==> config.mk <==
export PLATFORM = ihp-sg13g2
export DESIGN_NAME = regfile_sb
export DESIGN_NICKNAME = d
export VERILOG_FILES = /design/src/rtl/regfile_sb.sv
export SDC_FILE = /design/constraint.sdc
export NUM_CORES = 2
export LEC_CHECK = 0
export BUFFER_PORTS_ARGS = -buffer_cell sg13g2_buf_4
export CAP_MARGIN = 20
export CORE_MARGIN = 17
export CORE_UTILIZATION = 30
export DETAILED_ROUTE_END_ITERATION = 10
export GPL_TIMING_DRIVEN = 0
export PLACE_DENSITY = 0.46
export SYNTH_ARGS = -nofsm -noshare
export SYNTH_HDL_FRONTEND = slang
export SYNTH_SLANG_ARGS = --single-unit
==> constraint.sdc <==
create_clock -name i_clk -period 21.7 [get_ports i_clk]
set_input_delay 0 -clock i_clk [delete_from_list [all_inputs] [get_ports i_clk]]
set_output_delay 0 -clock i_clk [all_outputs]
set_load 0.005 [all_outputs]
==> src/rtl/regfile_sb.sv <==
// Register file with two combinational read ports, one write port, optional write-to-read
// bypass, and a busy-bit scoreboard that decode reserves and writeback releases.
module regfile_sb #(
  parameter int XLEN     = 32,
  parameter int NREGS    = 32,
  parameter int ADDR_W   = $clog2(NREGS),
  parameter bit ZERO_REG = 1'b1,
  parameter bit BYPASS   = 1'b1
) (
  input  logic              i_clk,
  input  logic              i_rst,
  input  logic [ADDR_W-1:0] i_rs1_addr,
  output logic [XLEN-1:0]   o_rs1_data,
  output logic              o_rs1_busy,
  input  logic [ADDR_W-1:0] i_rs2_addr,
  output logic [XLEN-1:0]   o_rs2_data,
  output logic              o_rs2_busy,
  input  logic              i_wr_en,
  input  logic [ADDR_W-1:0] i_wr_addr,
  input  logic [XLEN-1:0]   i_wr_data,
  input  logic              i_rsv_en,
  input  logic [ADDR_W-1:0] i_rsv_addr,
  output logic              o_rsv_ack,
  input  logic              i_flush,
  output logic [ADDR_W:0]   o_busy_cnt
);

  localparam logic [ADDR_W:0] NREGS_L = (ADDR_W+1)'(NREGS);

  logic [XLEN-1:0]  r_mem [NREGS];
  logic [NREGS-1:0] r_busy;
  logic [ADDR_W:0]  r_busy_cnt;

  logic             w_wr_vld;
  logic             w_rsv_vld;
  logic             w_releasing;
  logic [NREGS-1:0] w_busy_nxt;
  logic [ADDR_W:0]  w_cnt_nxt;

  function automatic logic f_valid(input logic [ADDR_W-1:0] a);
    return ({1'b0, a} < NREGS_L) && !(ZERO_REG && (a == '0));
  endfunction

  assign w_wr_vld    = i_wr_en && f_valid(i_wr_addr);
  assign w_rsv_vld   = i_rsv_en && f_valid(i_rsv_addr);
  assign w_releasing = i_wr_en && (i_wr_addr == i_rsv_addr);
  assign o_rsv_ack   = w_rsv_vld && !i_flush && !i_rst &&
                       (!r_busy[i_rsv_addr] || w_releasing);

  // Reserve is applied after the release so a same-address write+reserve ends busy.
  always_comb begin
    w_busy_nxt = r_busy;
    if (i_flush) begin
      w_busy_nxt = '0;
    end else begin
      if (w_wr_vld) w_busy_nxt[i_wr_addr] = 1'b0;
      if (o_rsv_ack) w_busy_nxt[i_rsv_addr] = 1'b1;
    end
  end

  always_comb begin
    w_cnt_nxt = '0;
    for (int i = 0; i < NREGS; i++) begin
      w_cnt_nxt = w_cnt_nxt + (ADDR_W+1)'(w_busy_nxt[i]);
    end
  end

  always_ff @(posedge i_clk or posedge i_rst) begin
    if (i_rst) begin
      for (int i = 0; i < NREGS; i++) r_mem[i] <= '0;
      r_busy     <= '0;
      r_busy_cnt <= '0;
    end else begin
      if (w_wr_vld) r_mem[i_wr_addr] <= i_wr_data;
      r_busy     <= w_busy_nxt;
      r_busy_cnt <= w_cnt_nxt;
    end
  end

  assign o_busy_cnt = r_busy_cnt;

  always_comb begin
    o_rs1_data = '0;
    o_rs1_busy = 1'b0;
    if (f_valid(i_rs1_addr)) begin
      if (BYPASS && !i_rst && i_wr_en && (i_wr_addr == i_rs1_addr)) begin
        o_rs1_data = i_wr_data;
      end else begin
        o_rs1_data = r_mem[i_rs1_addr];
        o_rs1_busy = r_busy[i_rs1_addr];
      end
    end
  end

  always_comb begin
    o_rs2_data = '0;
    o_rs2_busy = 1'b0;
    if (f_valid(i_rs2_addr)) begin
      if (BYPASS && !i_rst && i_wr_en && (i_wr_addr == i_rs2_addr)) begin
        o_rs2_data = i_wr_data;
      end else begin
        o_rs2_data = r_mem[i_rs2_addr];
        o_rs2_busy = r_busy[i_rs2_addr];
      end
    end
  end

endmodule

-- Word level (Yosys, flattened, before mapping)
Index checks and enable logic that the tools add are counted.
- eq/ne operators: 3
- multiplexer cells: 31
- order comparisons: 10
- add/subtract/negate cells: 31
- bitwise logic cells: 6
- reduce and logical (&&, ||, !) cells: 22
- operator list (cell ; number):
    1024-bit bitwise mux ; 1
    32-bit 2-to-1 mux ; 13
    32-bit binary-select mux with 5-bit select ; 2
    32-bit demux with 5-bit select ; 1
    6-bit by 1-bit adder with 6-bit output ; 26
    32-bit AND ; 1
    32-bit inverter ; 1
    32-bit OR ; 1
    5-bit by 6-bit < comparator with 1-bit output (second input constant) ; 4
    5-bit zero test ; 4
    6-bit >= comparator (second input constant) ; 3
    5-bit inverter with 6-bit output ; 3
    1-bit binary-select mux with 5-bit select ; 3
    5-bit == test ; 3
    1-bit logical AND ; 12
    1-bit demux with 5-bit select ; 2
    5-bit by 1-bit >= comparator with 1-bit output (second input constant) ; 2
    1-bit 2-to-1 mux ; 9
    5-bit by 1-bit adder with 6-bit output ; 1
    6-bit by 1-bit < comparator with 1-bit output (second input constant) ; 1
    4-bit by 1-bit adder with 5-bit output ; 1
    1-bit zero test ; 5
    3-bit by 1-bit adder with 4-bit output ; 1
    2-bit by 1-bit adder with 3-bit output ; 1
    2 further kinds ; 2
- flip-flop bits (word level): 1062
- output and inout bits: 73
- logic and storage cells: 137

-- Logic depth before layout (Yosys ltp)
- word-level depth: 42
- mapped depth: 28

-- Least setup slack after synthesis
Ideal clock, no wire load.
- path type: in2reg
- start point: input i_rst
- end point: register r_busy_cnt[5], in the netlist o_busy_cnt[5]
- data arrival time: 18971 ps
- path slack: 2609 ps
- stages on the path: 24
- required time: 21580 ps
- setup time: 120 ps
- cells stage by stage: inv_1 -> nand3_1 -> buf_4 -> or2_1 -> buf_1 -> nor2_1 -> nand3_1 -> buf_4 -> and2_1 -> buf_2 -> or4_2 -> buf_8 -> a221oi_1 -> nor4_2 -> xnor2_1 -> and3_1 -> buf_4 -> nor3_2 -> mux2_1 -> or4_1 -> xnor2_1 -> xnor2_1 -> and3_1 -> and4_1
- cells in the longest elaborated chain, start to end: 36
- RTL lines (element ; RTL line ; source):
    start, declared ; 11 ; input logic i_rst,
    1-bit zero test (*) ; 47 ; assign o_rsv_ack = w_rsv_vld && !i_flush && !i_rst &&
    1-bit logical AND (*) (2 in a row) ; 47 ;
    32-bit 2-to-1 mux (*) ; 57 ; if (o_rsv_ack) w_busy_nxt[i_rsv_addr] = 1'b1;
    32-bit 2-to-1 mux (*) ; 53 ; if (i_flush) begin
    1-bit by 1-bit adder with 2-bit output ; 64 ; w_cnt_nxt = w_cnt_nxt + (ADDR_W+1)'(w_busy_nxt[i]);
    2-bit by 1-bit adder with 3-bit output ; 64 ;
    3-bit by 1-bit adder with 4-bit output ; 64 ;
    4-bit by 1-bit adder with 5-bit output ; 64 ;
    5-bit by 1-bit adder with 6-bit output ; 64 ;
    6-bit by 1-bit adder with 6-bit output (25 in a row) ; 64 ;
    6-bit by 1-bit adder with 6-bit output (*) ; 64 ;
    named net w_cnt_nxt[5] ; 38 ; logic [ADDR_W:0] w_cnt_nxt;
    end signal, assigned ; 76 ; r_busy_cnt <= w_cnt_nxt;
    end, declared ; 32 ; logic [ADDR_W:0] r_busy_cnt;
The timed path passes the listed nets; every way through them passes the cells marked *.
A chain may end at the register's enable or synchronous reset.

-- Worst setup path after layout
- start point: input i_rst
- end point: register r_busy_cnt[3], in the netlist o_busy_cnt[3]
The elaborated chain is that of the path after synthesis.

==> out/results.ini <==
[critical_path]
crit_type = input pin to flop
timing.critical_path.required_ps = 22010
critPathCaptureType = flop
critical_path_launch_point_type = input pin
crit_fanout = 8
worstPathArrival_ps = 4730

[floorplan]
fp.dieH_um = 629
initial_utilization = 0.303
tapcell.inserted = 0
floorplan.die_area_um2 = 395000
io_pins = 130
fp.coreArea_um2 = 350000
fp.dieW_um = 629
row_count = 156

[clock_network]
post-cts-setup-buffer-count = 0
max-clock-path-buffers = 4
cts.reportedPaths.clkPinSlew_ps = 30
cts_num_sinks = 1030
cts_root_buffer = sg13g2_buf_16
num_cts_buffers = 178
tritoncts = built
cts_max_level = 5
insertion_delay_ps = 440

[sta]
timing.clock.skew_ps = 13.0
post-route-worst-setup-slack_ps = 17270
grt_setup_unrepaired = no
timing.final.setup_violations = 0
fanout_violations = 1
fmax_ghz = 0.226
finalWorstPathRequiredPeriod_ps = 4430
worst-slew-pin-transition_ps = 1020
hold_viol_final = 0
setup-tns-final_ps = 0
part_of_the_cycle_the_worst_path_needs = 0.204
final-max-slew-violation-count = 0
relSlewSlack = 0.593
hold-worst-slack_ps = 108

[grt]
grt_start_max_net_pins = 17
grt_first_pass_wirelength_um = 530000
grt_usage = 0.132
grt_antenna_before_repair = 9
global_route.overflow_total = 0
grt_pass1_vias = 44400

[logic_synthesis]
postSynthRegisterBits = 1030
muxShareOfSynthArea = 0.397
synth.net_count = 4303
synth_simple_gate_area_frac = 0.0373
netlist.area_leader.share = 0.475
synth_xor_area_frac = 0.00698
postSynthAreaPerCell_um2 = 25.0
synth_seq_area_share = 0.475
netlist.top_cell.by_area = sg13g2_dfrbpq_1
yosysUniqueCellTypes = 41
syn-cell-area_um2 = 106000
synth_comb_area_leader = multiplexers
syn-instance-count = 4246
synth_area_leaders = sg13g2_dfrbpq_1 (48%), sg13g2_mux2_1 (20%), sg13g2_mux4_1 (20%)
ys_warn_count = 1
synth-compound-area-share = 0.0347

[finish]
areaGrowthSynthToFinish_pct = 13.3
post_route_cells_drive_above_1_share = 0.0678
layoutNonFillerInstCount = 5119
finalNetCount = 5175

[power_and_ir_drop]
power-per-cell-area_nw_per_um2 = 49.8
leakage_nw = 15300
peakVddDrop_uv = 720

[place]
dp_slack_ps = 16850
dp_hpwl_um = 326000
place_inst = 4895
routabilityCongestion = 0.477
io_port_bufs = 80

[outcome]
outcome = complete, but fails checks
violations_in_the_final_reports = max-fanout violations

[drt]
drt_first_iter_violations = 3704
detail_route.drc_violations = 0
detailroute.via_count = 43500
finalWirelength_um = 415000
routed_length_per_instance_um = 81.1
ant_nets = 0
dr.pass1.iters = 5
detail_route.vias_per_cell = 8.50

[flow_run]
drv_cap = 0

[min_path]
holdCritPathClass = input pin to flop

==> flip-flops by register name (all words and copies together) (netlist names) <==
register / count
r_mem: 992
r_busy: 32
o_busy_cnt: 6
==> per-layer routing <==
| layer | routed length [um] | global-route usage | vias to the layer above |
|---|---|---|---|
| Metal1 | - | - | 19200 |
| Metal4 | 22200 | 0.0118 | 132 |
| Metal2 | 183000 | 0.275 | 22300 |
| Metal3 | 206000 | 0.238 | 1859 |
| Metal5 | 4430 | 0.00423 | - |
==> final cells by class <==
cell class | count | area (um^2)
Antenna cell | 1 | 5.44
Buffer | 559 | 4580
Clock buffer | 179 | 8120
Clock inverter | 1 | 7.26
Fill cell | 21300 | 230000
Inverter | 100 | 553
Multi-Input combinational cell | 2557 | 50500
Sequential cell | 1030 | 50500
Timing Repair Buffer | 692 | 5990
==> cells by family after synthesis <==
group | after synthesis
AO/OA/AOI/OAI | 337
AND/OR/NAND/NOR | 445
flip-flops | 1030
multiplexers | 1724
XOR/XNOR | 51
buffers and inverters | 659
==> critical path, stage by stage <==
cell	delay, ps
sg13g2_buf_4	80
sg13g2_inv_1	210
sg13g2_buf_1	230
sg13g2_buf_1	200
sg13g2_buf_1	320
sg13g2_buf_1	340
sg13g2_nand3_1	140
sg13g2_buf_4	120
sg13g2_or2_1	110
sg13g2_buf_1	100
sg13g2_nor2_1	150
sg13g2_nand3_1	140
sg13g2_buf_4	110
sg13g2_and2_1	70
sg13g2_buf_2	80
sg13g2_or4_2	250
sg13g2_buf_8	90
sg13g2_and4_1	100
sg13g2_nor4_2	160
sg13g2_xnor2_1	360
sg13g2_a21oi_2	140
sg13g2_nor3_2	180
sg13g2_mux2_1	200
sg13g2_or4_1	240
sg13g2_xor2_1	140
sg13g2_a21o_1	170
sg13g2_a221oi_1	80
sg13g2_or4_1	210
==> cell usage in the layout (no fill, tap or decap), types with 20 or more instances in the layout <==
cell type,count
sg13g2_mux2_1,1179
sg13g2_buf_1,1063
sg13g2_dfrbpq_1,1030
sg13g2_mux4_1,545
sg13g2_buf_16,182
sg13g2_nand2_1,109
sg13g2_a21oi_1,104
sg13g2_buf_4,99
sg13g2_inv_1,97
sg13g2_nor2_1,86
sg13g2_a221oi_1,72
sg13g2_o21ai_1,69
sg13g2_a22oi_1,64
sg13g2_nand3_1,47
sg13g2_dlygate4sd3_1,43
sg13g2_nor3_1,40
sg13g2_xnor2_1,38
sg13g2_nand2b_1,32
sg13g2_buf_2,30
sg13g2_and2_1,23
sg13g2_nor2b_1,20
sg13g2_a21o_1,20
==> Yosys cell counts <==
library cell	count
sg13g2_nor2b_1	20
sg13g2_a21oi_2	8
sg13g2_or3_1	7
sg13g2_nor3_1	40
sg13g2_dfrbpq_1	1030
sg13g2_nor3_2	1
sg13g2_mux4_1	545
sg13g2_nor4_1	11
sg13g2_a21oi_1	104
sg13g2_a22oi_1	64
sg13g2_nor2_2	1
sg13g2_nand4_1	9
sg13g2_or2_1	17
sg13g2_buf_2	30
sg13g2_nor2b_2	2
sg13g2_inv_1	97
sg13g2_nor2_1	86
sg13g2_or4_1	4
sg13g2_and4_1	7
sg13g2_nand3b_1	7
sg13g2_and2_1	23
sg13g2_nor4_2	3
sg13g2_a221oi_1	72
sg13g2_xnor2_1	38
sg13g2_nand2b_1	32
sg13g2_nand2_1	109
sg13g2_buf_8	13
sg13g2_or4_2	1
sg13g2_inv_4	1
sg13g2_nand3_1	47
sg13g2_and3_1	15
sg13g2_a21o_1	20
sg13g2_mux2_1	1179
sg13g2_xor2_1	13
sg13g2_or3_2	1
sg13g2_nand2_2	2
sg13g2_o21ai_1	69
sg13g2_buf_4	19
sg13g2_buf_16	3
sg13g2_inv_2	2
sg13g2_buf_1	494
==> path summary, 6_finish.rpt <==
| check | cells after the start | from | slack [ps] | end |
|---|---|---|---|---|
| setup reg to reg | 25 | r_busy[0] | 17660 | o_busy_cnt[3] |
| setup / recovery | 28 | i_rst | 17270 | o_busy_cnt[3] |
| min in group asynchronous | 4 | i_rst | 400 | r_mem[958] |
| max in group asynchronous | 8 | i_rst | 19710 | r_mem[106] |
| hold reg to reg | 1 | r_mem[206] | 330 | r_mem[206] |
| hold / removal | 6 | i_rst | 110 | r_busy[18] |
==> timing repair <==
| item | CTS | global route |
|---|---|---|
| endpoints found under the hold margin | 240 | 0 |
| hold buffers | 43 | 0 |
| resized for setup | 0 | 0 |
==> through the flow <==
step	util	instance area, um^2	total power, mW
6_report	0.343	120000	5.99
5_1_grt	0.343	120000	6.10
4_1_cts	0.343	120000	5.94
3_5_place_dp	0.318	111000	4.09
3_3_place_gp	0.306	107000	4.34
2_1_floorplan	-	106000	3.93
==> power breakdown <==
group | switching, mW | internal [mW]
clock network | 0.667 | 1.20
registers | 0.192 | 3.03
logic | 0.379 | 0.498
total | 1.24 | 4.73
(Power assumes the default switching activity.)
